`config.mk`:
```
export PLATFORM = asap7
export DESIGN_NAME = uart_rx_fifo
export DESIGN_NICKNAME = d
export VERILOG_FILES = /design/src/rtl/uart_rx_pkg.sv /design/src/rtl/sync_fifo.sv /design/src/rtl/uart_rx_fifo.sv
export SDC_FILE = /design/constraint.sdc
export NUM_CORES = 1
export LEC_CHECK = 0
export BUFFER_PORTS_ARGS = -buffer_cell BUFx2_ASAP7_75t_R
export CAP_MARGIN = 25
export CORE_UTILIZATION = 57
export CORNER = BC
export CTS_CLUSTER_SIZE = 28
export DETAILED_ROUTE_END_ITERATION = 10
export PLACE_DENSITY = 0.88
export SLEW_MARGIN = 20
export SYNTH_ARGS = -nofsm -noshare
export SYNTH_HDL_FRONTEND = slang
export SYNTH_SLANG_ARGS = --single-unit
```
`constraint.sdc`:
```
# times in ps, capacitances in fF
create_clock -name io_clock -period 410 [get_ports io_clock]
set_input_delay 20.5 -clock io_clock [delete_from_list [all_inputs] [get_ports io_clock]]
set_output_delay 20.5 -clock io_clock [all_outputs]
set_load 2 [all_outputs]
```
`src/rtl/uart_rx_pkg.sv`:
```
// Shared types and helpers for the harness UART receiver.
// Optional even-parity support is enabled with UART_RX_PARITY_EN.
package uart_rx_pkg;

    localparam int unsigned DATA_BITS = 8;

    typedef enum logic [2:0] {
        IDLE,
        START,
        DATA,
`ifdef UART_RX_PARITY_EN
        PARITY,
`endif
        STOP,
        WAIT_HIGH
    } rx_state_e;

    // Bit period in io_clock cycles, truncated.
    function automatic int unsigned calc_div(input int unsigned clk_hz, input int unsigned baud);
        return clk_hz / baud;
    endfunction

endpackage

```
`src/rtl/sync_fifo.sv`:
```
// Single-clock FIFO with occupancy count; a push into a full FIFO is accepted
// only when a pop happens in the same cycle.
module sync_fifo #(
    parameter int unsigned DEPTH = 16,
    parameter int unsigned WIDTH = 8
) (
    input  logic                     clk_i,
    input  logic                     rst_i,
    input  logic                     push_i,
    input  logic                     pop_i,
    input  logic [WIDTH-1:0]         wdata_i,
    output logic [WIDTH-1:0]         rdata_o,
    output logic                     full_o,
    output logic                     empty_o,
    output logic [$clog2(DEPTH):0]   count_o
);

    localparam int unsigned PTR_W = $clog2(DEPTH);
    localparam int unsigned CNT_W = PTR_W + 1;

    logic [WIDTH-1:0] mem_q [DEPTH];
    logic [PTR_W-1:0] wr_ptr_q;
    logic [PTR_W-1:0] rd_ptr_q;
    logic [CNT_W-1:0] count_q;
    logic             wr_en_c;
    logic             rd_en_c;

    assign full_o  = (count_q == CNT_W'(DEPTH));
    assign empty_o = (count_q == '0);
    assign count_o = count_q;
    assign rdata_o = mem_q[rd_ptr_q];

    assign rd_en_c = pop_i && !empty_o;
    assign wr_en_c = push_i && (!full_o || rd_en_c);

    always_ff @(posedge clk_i or posedge rst_i) begin
        if (rst_i) begin
            for (int unsigned i = 0; i < DEPTH; i++) begin
                mem_q[i] <= '0;
            end
            wr_ptr_q <= '0;
            rd_ptr_q <= '0;
            count_q  <= '0;
        end else begin
            if (wr_en_c) begin
                mem_q[wr_ptr_q] <= wdata_i;
                wr_ptr_q        <= wr_ptr_q + PTR_W'(1);
            end
            if (rd_en_c) begin
                rd_ptr_q <= rd_ptr_q + PTR_W'(1);
            end
            if (wr_en_c && !rd_en_c) begin
                count_q <= count_q + CNT_W'(1);
            end else if (rd_en_c && !wr_en_c) begin
                count_q <= count_q - CNT_W'(1);
            end
        end
    end

endmodule

```
`src/rtl/uart_rx_fifo.sv`:
```
// UART receiver (8N1, or 8E1 when UART_RX_PARITY_EN is defined) feeding a
// valid/ready FIFO, with CTS throttled by fill level using hysteresis.
module uart_rx_fifo
    import uart_rx_pkg::*;
#(
    parameter int unsigned CLK_FREQ_HZ = 100_000_000,
    parameter int unsigned BAUD        = 115_200,
    parameter int unsigned FIFO_DEPTH  = 16,
    parameter int unsigned CTS_MARGIN  = 4
) (
    input  logic       io_clock,
    input  logic       io_reset,
    input  logic       io_uart_rxd,
    output logic       io_uart_cts,
    output logic       io_rx_valid,
    input  logic       io_rx_ready,
    output logic [7:0] io_rx_payload,
    output logic       io_frameError,
`ifdef UART_RX_PARITY_EN
    output logic       io_parityError,
`endif
    output logic       io_overrun
);

    localparam int unsigned DIV    = calc_div(CLK_FREQ_HZ, BAUD);
    localparam int unsigned DIV_W  = $clog2(DIV + 1);
    localparam int unsigned CNT_W  = $clog2(FIFO_DEPTH) + 1;
    localparam int unsigned CTS_HI = FIFO_DEPTH - CTS_MARGIN;
    localparam int unsigned CTS_LO = FIFO_DEPTH / 2;

    rx_state_e            state_q;
    logic                 sync1_q;
    logic                 sync2_q;
    logic                 prev_q;
    logic [DIV_W-1:0]     cnt_q;
    logic [2:0]           bit_idx_q;
    logic [DATA_BITS-1:0] shift_q;
    logic                 frame_err_q;
    logic                 overrun_q;
    logic                 cts_q;
    logic                 cts_d;
`ifdef UART_RX_PARITY_EN
    logic                 par_bit_q;
    logic                 par_err_q;
`endif

    logic                 tick_c;
    logic                 push_c;
    logic                 pop_c;
    logic                 fifo_full;
    logic                 fifo_empty;
    logic [CNT_W-1:0]     fifo_count;

    assign tick_c = (cnt_q == '0);
    assign push_c = (state_q == STOP) && tick_c && sync2_q;
    assign pop_c  = io_rx_valid && io_rx_ready;

    sync_fifo #(
        .DEPTH (FIFO_DEPTH),
        .WIDTH (DATA_BITS)
    ) u_fifo (
        .clk_i   (io_clock),
        .rst_i   (io_reset),
        .push_i  (push_c),
        .pop_i   (pop_c),
        .wdata_i (shift_q),
        .rdata_o (io_rx_payload),
        .full_o  (fifo_full),
        .empty_o (fifo_empty),
        .count_o (fifo_count)
    );

    assign io_rx_valid   = !fifo_empty;
    assign io_frameError = frame_err_q;
    assign io_overrun    = overrun_q;
    assign io_uart_cts   = cts_q;
`ifdef UART_RX_PARITY_EN
    assign io_parityError = par_err_q;
`endif

    // Hysteresis: hold CTS between the two thresholds.
    always_comb begin
        cts_d = cts_q;
        if (fifo_count >= CNT_W'(CTS_HI)) begin
            cts_d = 1'b1;
        end else if (fifo_count <= CNT_W'(CTS_LO)) begin
            cts_d = 1'b0;
        end
    end

    always_ff @(posedge io_clock or posedge io_reset) begin
        if (io_reset) begin
            state_q     <= IDLE;
            sync1_q     <= 1'b1;
            sync2_q     <= 1'b1;
            prev_q      <= 1'b1;
            cnt_q       <= '0;
            bit_idx_q   <= '0;
            shift_q     <= '0;
            frame_err_q <= 1'b0;
            overrun_q   <= 1'b0;
            cts_q       <= 1'b0;
`ifdef UART_RX_PARITY_EN
            par_bit_q   <= 1'b0;
            par_err_q   <= 1'b0;
`endif
        end else begin
            sync1_q     <= io_uart_rxd;
            sync2_q     <= sync1_q;
            prev_q      <= sync2_q;
            cts_q       <= cts_d;
            frame_err_q <= 1'b0;
            overrun_q   <= push_c && fifo_full && !pop_c;
`ifdef UART_RX_PARITY_EN
            par_err_q   <= push_c && (par_bit_q != ^shift_q);
`endif
            if (!tick_c) begin
                cnt_q <= cnt_q - DIV_W'(1);
            end

            case (state_q)
                IDLE: begin
                    if (prev_q && !sync2_q) begin
                        state_q <= START;
                        cnt_q   <= DIV_W'(DIV / 2 - 1);
                    end
                end
                START: begin
                    if (tick_c) begin
                        if (!sync2_q) begin
                            state_q   <= DATA;
                            cnt_q     <= DIV_W'(DIV - 1);
                            bit_idx_q <= '0;
                        end else begin
                            state_q <= IDLE;
                        end
                    end
                end
                DATA: begin
                    if (tick_c) begin
                        shift_q <= {sync2_q, shift_q[DATA_BITS-1:1]};
                        cnt_q   <= DIV_W'(DIV - 1);
                        if (bit_idx_q == 3'(DATA_BITS - 1)) begin
`ifdef UART_RX_PARITY_EN
                            state_q <= PARITY;
`else
                            state_q <= STOP;
`endif
                        end else begin
                            bit_idx_q <= bit_idx_q + 3'(1);
                        end
                    end
                end
`ifdef UART_RX_PARITY_EN
                PARITY: begin
                    if (tick_c) begin
                        par_bit_q <= sync2_q;
                        cnt_q     <= DIV_W'(DIV - 1);
                        state_q   <= STOP;
                    end
                end
`endif
                STOP: begin
                    if (tick_c) begin
                        if (sync2_q) begin
                            state_q <= IDLE;
                        end else begin
                            frame_err_q <= 1'b1;
                            state_q     <= WAIT_HIGH;
                        end
                    end
                end
                WAIT_HIGH: begin
                    if (sync2_q) begin
                        state_q <= IDLE;
                    end
                end
                default: state_q <= IDLE;
            endcase
        end
    end

endmodule
```
Word level (Yosys, flattened, before mapping)
Index checks and enable logic that the tools add are counted.
{"block": "totals", "regBits": 171, "in_bits": 4, "elab_cells": 116}
{"block": "op_classes", "n_addsub": 6, "n_lt_le_gt_ge": 5, "n_eq_ne": 14, "mux": 33, "bitwise_logic": 2, "n_reduce_logical": 27}
{"op": "$bwmux 128", "n": 1}
{"op": "$mux 10", "n": 5}
{"op": "$mux 3", "n": 11}
{"op": "$bmux 8 s4", "n": 1}
{"op": "$demux 8 s4", "n": 1}
{"op": "$pmux 10 s3", "n": 1}
{"op": "$mux 8", "n": 3}
{"op": "$ne 2x2->1 const B", "n": 8}
{"op": "$pmux 3 s5", "n": 1}
{"op": "$logic_and 1x1->1", "n": 11}
{"op": "$ge 5x5->1 const B", "n": 2}
{"op": "$logic_not 10->1", "n": 1}
{"op": "$mux 5", "n": 2}
{"op": "$not 4->5", "n": 2}
{"op": "$sub 10x1->10 const B", "n": 1}
{"op": "$add 4x1->4 const B", "n": 2}
{"op": "$eq 3x2->1 const B", "n": 2}
{"op": "$eq 3x3->1 const B", "n": 2}
{"op": "$logic_not 1->1", "n": 6}
{"op": "$pmux 3 s2", "n": 1}
{"op": "$reduce_and 6->1", "n": 1}
{"op": "$reduce_bool 2->1", "n": 3}
{"op": "$add 5x1->5 const B", "n": 1}
{"op": "$eq 5x5->1 const B", "n": 1}
{"op": "13 further kinds", "n": 17}

Logic depth before layout (Yosys ltp)
Gate-level depths: netlist of the first run.
{"block": "depth", "depth_word": 10, "mapped_depth": 12, "depth_no_buf": 10}

Cells and area by module
From an unflattened synthesis of the first run, not the netlist that was laid out.
{"block": "unflattened", "cells_unflattened": 1011, "hier_area_um2": 139.064}
{"module": "sync_fifo", "n_inst": 1, "cells_per_inst": 854, "area_per_inst_um2": 115.503, "seq_area_each_um2": 53.450}
{"module": "uart_rx_fifo", "n_inst": 1, "cells_per_inst": 157, "area_per_inst_um2": 23.561, "seq_area_each_um2": 11.372}

Worst setup path after synthesis of the first run
No wires, ideal clock.
{"block": "synth_timing", "kind": "reg2reg", "start": "register u_fifo.count_q[0], in the netlist u_fifo.count_o[0]", "end": "register u_fifo.count_q[4], in the netlist u_fifo.count_o[4]", "setup_time_ps": 14.9, "arrival_time_ps": 275.4, "required_time_ps": 395.1, "path_slack_ps": 119.7, "stages_incl_launch_ff": 12, "n_path_buf": 1, "period_less_slack_ps": 290.3, "cell_sequence": "DFFASRHQNx1 > AND4x2 > AO211x2 > BUFx6f > OR4x1 > INVx1 > FAx1 > INVx1 > OR4x1 > INVx1 > AO221x1 > AND4x1"}
{"block": "synth_between", "elab_chain_cells": 9, "word_cells_on_any_way": 17, "cone_classes": "2 x add/sub; 1 x eq/ne; 2 x mux; 12 x reduce/logical"}
{"element": "start: declaration", "line": "sync_fifo.sv:24", "text": "logic [CNT_W-1:0] count_q;"}
{"element": "start signal: assignment", "line": "sync_fifo.sv:53", "text": "count_q <= count_q + CNT_W'(1);"}
{"element": "start signal: assignment", "line": "sync_fifo.sv:55", "text": "count_q <= count_q - CNT_W'(1);"}
{"element": "parallel branches: the longest is 9 deep, another holds $sub 5x1->5"}
Parallel ways; which one is timed is not known. The select of a mux whose other input is x is not followed.
A chain may end at the register's enable or synchronous reset.

Final worst setup path of the first run
{"block": "layout_timing", "start": "register u_fifo.rd_ptr_q[1]", "end": "output io_rx_payload[7]"}
{"block": "layout_between", "elab_chain_cells": 4}
{"element": "start: declaration", "line": "sync_fifo.sv:23", "text": "logic [PTR_W-1:0] rd_ptr_q;"}
{"element": "start signal: assignment", "line": "sync_fifo.sv:50", "text": "rd_ptr_q <= rd_ptr_q + PTR_W'(1);"}
{"element": "$not 4->5 (not written as such)", "line": "sync_fifo.sv:31", "text": "assign rdata_o = mem_q[rd_ptr_q];"}
{"element": "$bmux 8 s4", "line": "sync_fifo.sv:31"}
{"element": "$mux 8 (not written as such) (2 in series)", "line": "sync_fifo.sv:31"}
{"element": "end: declaration", "line": "uart_rx_fifo.sv:17", "text": "output logic [7:0] io_rx_payload,"}
Every way passes these cells. The select of a mux whose other input is x is not followed.

==> flow_metrics.tcl, run 1 <==
set metrics [dict create \
    status "finished, final reports clean" \
    fp.coreArea_um2 247 \
    ctsHtreeMaxLevel 4 \
    synth.area.top_cells "DFFASRHQNx1 45%, NAND2x1 9.0%, AOI21x1 6.2%, OA21x2 5.6%, OA211x2 4.7%" \
    cts_made_buffers 17 \
    powerDensity_mw_per_mm2 12800 \
    chipHeight_um 17.8 \
    drive_gt1_share_pct 27.5 \
    crit_path_frequent_cell "AO21x1" \
    synth-async-reset-ratio_pct 100 \
    p_leak_nw 88.2 \
    netlist_instances 1013 \
    crit_fanout 45 \
    tightest_slew_ps 198 \
    syn_avg_cell_area_um2 0.141 \
    area_growth_pct 9.49 \
    synth.distinct_cells 39 \
    synthFlopType "DFFASRHQNx1" \
    maxSlewHeadroom_pct 38.1 \
    setup_tns_ps 0 \
    clock_skew_ps 4.38 \
    path_class "flop to output port" \
    fp-row-count 58 \
    cts_setup_buffers 0 \
    grt_pass1_wl_mm 4.35 \
    num_io_pins 16 \
    rsz0062_at_grt "false" \
    avgViaCountPerCell 7.45 \
    ys_warn_count 1 \
    synthMostInstantiatedCell "DFFASRHQNx1" \
    ant_nets 0 \
    wl_per_cell_um 2.12 \
    post_cts_resized 0 \
    netlist.area_leader.share_pct 45.3 \
    clock-sinks 171 \
    fin_crit_sh_pct 83.2 \
    overflow 0 \
    grt_pass1_vias 8517 \
    final_hold_viol_count 0 \
    netlist_top_cells_count "171 x DFFASRHQNx1, 148 x NAND2x1, 124 x INVx1" \
    root_buffer "BUFx4" \
    ys_ff_latch 171 \
    worstSkewPairLatency_ps 64 \
    start_kind "flop" \
    fin_crit_ps 341 \
    fp.dieW_um 17.8 \
    track_usage_pct 10.5 \
    endpoint_kind "output port" \
    ys_seq_area_share_pct 45.3 \
    grt_max_degree 107 \
    drt-initial-drc-count 209 \
    place_hpwl_mm 1.82 \
    drc 0 \
    ir_drop_mv 7.92 \
    synth_top_area_cell "DFFASRHQNx1" \
    fin_nets 1165 \
    drt_pre_antenna_iters 4 \
    path_clk_slew_ps 14 \
    slowest_delay_ps 67 \
    critPathRequiredTime_ps 390 \
    wl_mm 2.73 \
    vias 9607 \
    timing.critical_path.cells "BUFx3 > OA211x2 > OA21x2 > AO21x1 > AO21x1 > BUFx2" \
    dieArea_um2 318 \
    cap_violations 0 \
    cts_buffer_depth 2 \
    syn-cell-area_um2 143 \
    io_buffers 15 \
    placed_area_um2 150 \
    start_util_pct 58.0 \
    gp_congestion 0.583 \
    setup_viol 0 \
    cts_tree "built" \
    max_freq_ghz 2.93 \
    diodes 0 \
    cpMaxStageDelayCell "DFFASRHQNx1" \
    worstPathArrival_ps 321 \
    drv_slew 0 \
    hold_path_class "primary input to flop" \
    final_area_um2 157 \
]
[cell type report]
type                            count  area [um^2]
Fill cell                        1166         90.3
Clock buffer                       20         4.01
Inverter                          125         5.51
Multi-Input combinational cell    645         66.9
Timing Repair Buffer               29         2.29
Sequential cell                   171         64.8
Tie cell                          171         7.48
Clock inverter                     12         2.25
Tap cell                          116         3.38
[logic make-up after synthesis]
logic type / count (synthesis) / share of synthesized area [%]
AO/OA/AOI/OAI: 267 / 20.4
XOR/XNOR: 14 / 1.57
adder cells (fa/ha/maj): 1 / 0.143
buffers and inverters: 196 / 7.90
flip-flops: 171 / 45.3
other: 1 / 0.0306
AND/OR/NAND/NOR: 363 / 24.7
[path summary, 6_finish.rpt]
kind                                                 from                       endpoint  slack, ps  depth (start not counted)
setup / recovery           u_fifo.rd_ptr_q[1]$_DFFE_PP0P_               io_rx_payload[7]         69                          6
hold / removal                                io_rx_ready           io_overrun$_DFF_PP0_          7                          5
setup reg to reg            u_fifo.count_o[0]$_DFFE_PP0P_  u_fifo.count_o[4]$_DFFE_PP0P_        107                         10
hold reg to reg                         sync1_q$_DFF_PP1_              sync2_q$_DFF_PP1_         31                          1
max in group asynchronous                        io_reset   u_fifo.mem_q[45]$_DFFE_PP0P_        324                          6
min in group asynchronous                        io_reset  u_fifo.mem_q[118]$_DFFE_PP0P_          8                          6
[routing by layer]
metal | wire length, um | GRT usage, % | share of wire [%]
M2 | 960 | 25.4 | 35
M3 | 1430 | 22.1 | 52
M7 | 0 | 0 | 0
M4 | 310 | 2.14 | 11
M6 | 0 | 0 | 0
M5 | 29 | 1.59 | 1.1
[where the power goes]
part           switching (mW)  internal, mW
logic                   0.398         0.366
registers               0.119         0.558
clock network           0.269         0.296
[layout by cell type (no fill, tap or decap), types with 2 or more instances in the layout]
cell type,n
XOR2x2,4
AND5x2,10
OR4x1,5
DFFASRHQNx1,171
OA211x2,58
NAND2x1,148
NOR2x2,5
AOI22x1,2
CKINVDCx5p33,4
AND2x2,77
INVx4,3
TIEHIx1,171
OA21x2,78
OR2x2,6
AO21x2,2
BUFx3,2
NAND3x1,4
AO21x1,43
NOR2x1,22
BUFx6f,2
INVx5,2
AND4x1,12
AO221x1,5
AOI21x1,76
INVx3,3
AND3x1,29
XNOR2x2,10
OR3x1,25
BUFx10,16
AND4x2,5
INVx1,123
BUFx12,2
OR5x1,10
BUFx2,25
[sequential cells by signal, summed over array words and instances, names as in the netlist]
| name | flops |
|---|---|
| sync1_q | 1 |
| prev_q | 1 |
| io_frameError | 1 |
| cnt_q | 10 |
| io_uart_cts | 1 |
| sync2_q | 1 |
| u_fifo.wr_ptr_q | 4 |
| shift_q | 8 |
| state_q | 3 |
| u_fifo.count_o | 5 |
| bit_idx_q | 3 |
| io_overrun | 1 |
| u_fifo.mem_q | 128 |
| u_fifo.rd_ptr_q | 4 |
[worst max-delay path: cells and delay by family, from the launching register on]
family / cells / cell delay [ps]
flops: 1 / 67
compound gates: 4 / 105
buf+inv: 2 / 65
[through the flow]
step	power, mW	cells	hold slack, ps	setup slack (ps)	utilization [%]
after floorplan	1.37	1183	10.5	120	-
after global routing	2.06	1289	5.65	58.7	63.5
after global placement	1.43	1247	21.6	117	60.6
after detailed placement	1.44	1247	21.6	110	60.6
final	2.01	1289	7.37	68.9	63.5
after CTS	2.00	1288	5.42	75.3	63.4
[repair_timing]
action / in CTS / in global routing
hold endpoints to repair: 26 / 4
setup endpoints to repair: 0 / 0
hold buffers: 9 / 1
Power figures use the tool's default switching activity.
==> run 2, diff against run 1 <==
==> constraint.sdc (replaced) <==
# times in ps, capacitances in fF
create_clock -name io_clock -period 280 [get_ports io_clock]
set_input_delay 14 -clock io_clock [delete_from_list [all_inputs] [get_ports io_clock]]
set_output_delay 14 -clock io_clock [all_outputs]
set_load 2 [all_outputs]
==> flow_metrics.tcl, run 2 (synthesis gave the netlist of run 1 again) <==
set metrics [dict create \
    setup_ws_ps -1.28 \
    path_clk_slew_ps 14 \
    placed_area_um2 152 \
    cts_made_buffers 17 \
    rsz0062_at_grt "true" \
    top_layer_used "M5" \
    start_kind "flop" \
    place_hpwl_mm 2.00 \
    path_class "flop to output port" \
    grt_pass1_wl_mm 4.63 \
    regMostFlops "u_fifo.mem_q" \
    dp_cells 1274 \
    root_buffer "BUFx4" \
    maxSlewHeadroom_pct 62.3 \
    p_leak_nw 94.0 \
    overflow 0 \
    hold_path_class "primary input to flop" \
    avgViaCountPerCell 7.55 \
    fin_nets 1207 \
    worstSkewPairLatency_ps 65 \
    instances_no_fill 1330 \
    area_growth_pct 12.5 \
    largestRegisters "u_fifo.mem_q x128, cnt_q x10, shift_q x8" \
    wl_per_cell_um 2.27 \
    gp_congestion 0.595 \
    cts_tree "built" \
    ir_drop_mv 11.9 \
    vias 10041 \
    final_core_util_pct 65.2 \
    drc 0 \
    m3_length_mm 1.61 \
    fin_crit_sh_pct 100 \
    critPathRequiredTime_ps 266 \
    r2r_slack_ps 19 \
    setup_viol 2 \
    fp.dieW_um 17.8 \
    diodes 0 \
    crit_path_frequent_cell "AO21x1" \
    ctsHtreeMaxLevel 4 \
    powerDensity_mw_per_mm2 19600 \
    num_io_pins 16 \
    final_area_um2 161 \
    drv_slew 0 \
    cts_buffer_depth 2 \
    grt_pass1_vias 8736 \
    setup_tns_ps -1.83 \
    violations "negative setup slack" \
    start_util_pct 58.0 \
    ant_nets 0 \
    track_usage_pct 11.3 \
    clock-sinks 171 \
    crit_buf_inv 2 \
    holdWs_ps 1.74 \
    wl_m4_um 410 \
    drt-initial-drc-count 288 \
    wl_m2_um 967 \
    max_freq_ghz 3.56 \
    largest_reg_flops 128 \
    nFillCells 1103 \
    drive_gt1_share_pct 30.2 \
    chipHeight_um 17.8 \
    cpMaxStageDelayCell "DFFASRHQNx1" \
    most-common-layout-cells "171 x DFFASRHQNx1, 171 x TIEHIx1, 147 x NAND2x1" \
    final_hold_viol_count 0 \
    fp-row-count 58 \
    dieArea_um2 318 \
    worstPathArrival_ps 267 \
    wl_mm 3.02 \
    post-place-ws_ps 25.6 \
    timing.critical_path.cells "BUFx6f > NAND2x1 > OA211x2 > AO21x1 > AO21x1 > AO21x1 > BUFx3" \
    tightest_slew_ps 121 \
    grt_max_degree 58 \
    path_delay_family "compound AO/OA/AOI/OAI gates" \
    drt_pre_antenna_iters 4 \
    total_power_mw 3.15 \
    status "finished with violations" \
    fin_crit_ps 281 \
    endpoint_kind "output port" \
    cap_violations 0 \
    crit_fanout 57 \
    clock_skew_ps 5.06 \
    fp.coreArea_um2 247 \
    io_buffers 15 \
    slowest_delay_ps 49 \
]
## run 2: changes by cell type in the layout (fill, tap and decap cells not counted), sizes merged
cell | previous run | this run
INV | 132 | 134
BUF | 49 | 93
CKINVDC | 5 | 0
## run 2: path summary, 6_finish.rpt
check	start	end	cells after the start
hold reg to reg	sync1_q$_DFF_PP1_	sync2_q$_DFF_PP1_	1
max in group asynchronous	io_reset	u_fifo.count_o[0]$_DFFE_PP0P_	8
setup reg to reg	cnt_q[1]$_DFF_PP0_	u_fifo.count_o[4]$_DFFE_PP0P_	10
setup / recovery	u_fifo.rd_ptr_q[1]$_DFFE_PP0P_	io_rx_payload[7]	7
hold / removal	io_rx_ready	io_overrun$_DFF_PP0_	5
min in group asynchronous	io_reset	sync1_q$_DFF_PP1_	7
## run 2: what timing repair did
| action | in CTS | in global routing |
|---|---|---|
| endpoints found under the hold margin | 37 | 1 |
| hold buffers | 11 | 1 |
| gates cloned | 3 | 5 |
| setup buffers | 2 | 3 |
| gates resized for setup | 1 | 17 |
| endpoints found under the setup margin | 8 | 8 |
| pin swaps | 2 | 4 |
## run 2: per-layer routing
metal | GRT usage [%] | vias to the layer above
M5 | 1.62 | 0
M4 | 2.20 | 33
M7 | 0 | -
M3 | 24.5 | 874
M2 | 26.7 | 5567
M6 | 0 | 0
M1 | - | 3567
## run 2: worst register-to-register path: stages, from the launching register on
cell	delay, ps
DFFASRHQNx1	57
AND3x2	26
NAND2x2	19
OR4x1	18
INVx1	8
FAx1	29
INVx1	14
OR4x1	31
INVx1	7
AO221x1	17
AND4x1	20
## run 2: layout make-up
cell class              count  area (um^2)  area share (%)
inverters                 125         5.55            3.45
repair buffers             71         7.87            4.89
well taps                 116         3.38            2.10
clock buffers              22         4.16            2.58
multi-input cells         645         67.0            41.6
clock inverters             9        0.758           0.471
flip-flops and latches    171         64.8            40.3
tie cells                 171         7.48            4.65
## run 2: power by group
group / switching (mW) / total, mW / internal (mW)
clock network: 0.358 / 0.787 / 0.429
logic: 0.738 / 1.46 / 0.726
registers: 0.0840 / 0.900 / 0.816
==> run 3, diff against run 2 <==
--- a/config.mk
+++ b/config.mk
@@ -6,12 +6,11 @@
 export NUM_CORES = 1
 export LEC_CHECK = 0
 export BUFFER_PORTS_ARGS = -buffer_cell BUFx2_ASAP7_75t_R
-export CAP_MARGIN = 25
-export CORE_UTILIZATION = 57
+export CORE_UTILIZATION = 60
 export CORNER = BC
 export CTS_CLUSTER_SIZE = 28
 export DETAILED_ROUTE_END_ITERATION = 10
-export PLACE_DENSITY = 0.88
+export PLACE_DENSITY = 0.89
 export SLEW_MARGIN = 20
 export SYNTH_ARGS = -nofsm -noshare
 export SYNTH_HDL_FRONTEND = slang
==> constraint.sdc (replaced) <==
# times in ps, capacitances in fF
create_clock -name io_clock -period 310 [get_ports io_clock]
set_input_delay 15.5 -clock io_clock [delete_from_list [all_inputs] [get_ports io_clock]]
set_output_delay 15.5 -clock io_clock [all_outputs]
set_load 2 [all_outputs]
==> flow_metrics.tcl, run 3 (synthesis gave the netlist of run 1 again) <==
set metrics [dict create \
    maxSlewHeadroom_pct 45.0 \
    fp-row-count 56 \
    drt_pre_antenna_iters 4 \
    grt.busiest_layer "M2" \
    place_hpwl_mm 1.91 \
    fp.coreArea_um2 233 \
    setup_tns_ps 0 \
    largestRegisters "u_fifo.mem_q x128, cnt_q x10, shift_q x8" \
    dp_cells 1260 \
    cts_made_buffers 17 \
    final-seq-area_um2 64.8 \
    endpoint_kind "output port" \
    clock-sinks 171 \
    wl_m4_um 349 \
    track_usage_pct 11.3 \
    drive_gt1_share_pct 28.6 \
    worstPathArrival_ps 287 \
    overflow 0 \
    hold_path_class "primary input to flop" \
    ctsHtreeMaxLevel 4 \
    num_io_pins 16 \
    drv_slew 0 \
    cts_tree "built" \
    grt_pass1_wl_mm 4.48 \
    fin_nets 1181 \
    max_freq_ghz 3.31 \
    wl_m2_um 964 \
    use_m4_pct 2.91 \
    start_kind "flop" \
    clock_skew_ps 4.56 \
    crit_fanout 43 \
    fin_crit_sh_pct 97.5 \
    gp_congestion 0.590 \
    start_util_pct 61.5 \
    cts_buffer_depth 2 \
    status "finished, final reports clean" \
    dieArea_um2 304 \
    largest_reg_flops 128 \
    multi_input_area_um2 66.9 \
    p_sw_share_pct 38.7 \
    setup_ws_ps 7.73 \
    ant_nets 0 \
    critPathRequiredTime_ps 295 \
    setup_viol 0 \
    pwr-share-comb_pct 41.1 \
    worstSkewPairLatency_ps 64 \
    powerDensity_mw_per_mm2 16800 \
    vias 9682 \
    area_growth_pct 10.0 \
    drc 0 \
    fin_crit_ps 302 \
    most-common-layout-cells "171 x DFFASRHQNx1, 171 x TIEHIx1, 148 x NAND2x1" \
    seqPwrFrac_pct 31.9 \
    instances_no_fill 1301 \
    fp.dieW_um 17.4 \
    path_clk_slew_ps 14 \
    cap_violations 0 \
    regMostFlops "u_fifo.mem_q" \
    final_hold_viol_count 0 \
    nFillCells 1085 \
    io_buffers 15 \
    p_leak_nw 90.6 \
    clkPwrFrac_pct 26.9 \
    switchingPower_mw 1.03 \
    avgViaCountPerCell 7.44 \
    grt_max_degree 78 \
    cts_setup_buffers 0 \
    diodes 0 \
    grt_pass1_vias 8741 \
    chipHeight_um 17.4 \
    rsz0062_at_grt "false" \
    internal_power_mw 1.62 \
    wl_mm 2.78 \
    wl_per_cell_um 2.14 \
    ir_drop_mv 9.77 \
    drt-initial-drc-count 264 \
    grtUsagem2_pct 27.6 \
    tightest_slew_ps 176 \
    post-place-ws_ps 24.8 \
    use_m3_pct 23.6 \
    m3_length_mm 1.45 \
    root_buffer "BUFx4" \
    path_class "flop to output port" \
]
==> run 3: changes by cell type in the layout (fill, tap and decap cells not counted), sizes merged <==
cell and change:
CKINVDC +1, BUF -26
==> run 3: cell type report <==
cell class                      count  area share [%]
Sequential cell                   171            41.2
Timing Repair Buffer               45            2.69
Tap cell                          112            2.07
Clock inverter                     10           0.741
Tie cell                          171            4.75
Inverter                          125            3.51
Multi-Input combinational cell    645            42.5
Clock buffer                       22            2.54
==> run 3: through the flow <==
stage,hold slack [ps],utilization [%],instance area (um^2),power (mW)
2_1_floorplan,5.53,-,151,1.82
3_3_place_gp,16.7,65.1,152,1.93
3_5_place_dp,16.7,65.1,152,1.94
4_1_cts,0.182,67.6,157,2.64
5_1_grt,1.63,67.7,157,2.72
6_report,1.94,67.7,157,2.65
==> run 3: per-layer routing <==
metal  up-vias  part of all wire [%]
M4          31                    13
M2        5385                    35
M5           0                  0.68
M6           0                     0
M7           -                     0
M1        3516                     -
M3         750                    52
==> run 3: timing repair <==
action                                  CTS  global route
gates resized for setup                   1             0
endpoints found under the setup margin    8             0
hold buffers                              8             1
hold endpoints to repair                 59             4
==> run 3: worst paths after layout <==
path | start | endpoint | slack [ps] | cells after the start
max | u_fifo.rd_ptr_q[1]$_DFFE_PP0P_ | io_rx_payload[4] | 8 | 6
min | io_rx_ready | io_overrun$_DFF_PP0_ | 2 | 5
max reg2reg | u_fifo.count_o[3]$_DFFE_PP0P_ | u_fifo.count_o[4]$_DFFE_PP0P_ | 21 | 10
min reg2reg | sync1_q$_DFF_PP1_ | sync2_q$_DFF_PP1_ | 32 | 1
max in group asynchronous | io_reset | u_fifo.mem_q[31]$_DFFE_PP0P_ | 194 | 6
min in group asynchronous | io_reset | shift_q[3]$_DFFE_PP0P_ | 8 | 5
==> run 3: power by group through the flow <==
stage          clock [mW]  combinational, mW  sequential [mW]
3_5_place_dp            0               1.08            0.860
5_1_grt             0.737               1.13            0.849
6_report            0.712               1.09            0.845
2_1_floorplan           0               1.00            0.812
3_3_place_gp            0               1.07            0.856
4_1_cts             0.711               1.08            0.844
==> run 3: worst max-delay path, cell delays in order, from the launching register on <==
cell	delay (ps)
DFFASRHQNx1	44
BUFx3	33
OA211x2	54
OR3x1	21
AND3x1	13
AO21x1	17
BUFx2	16
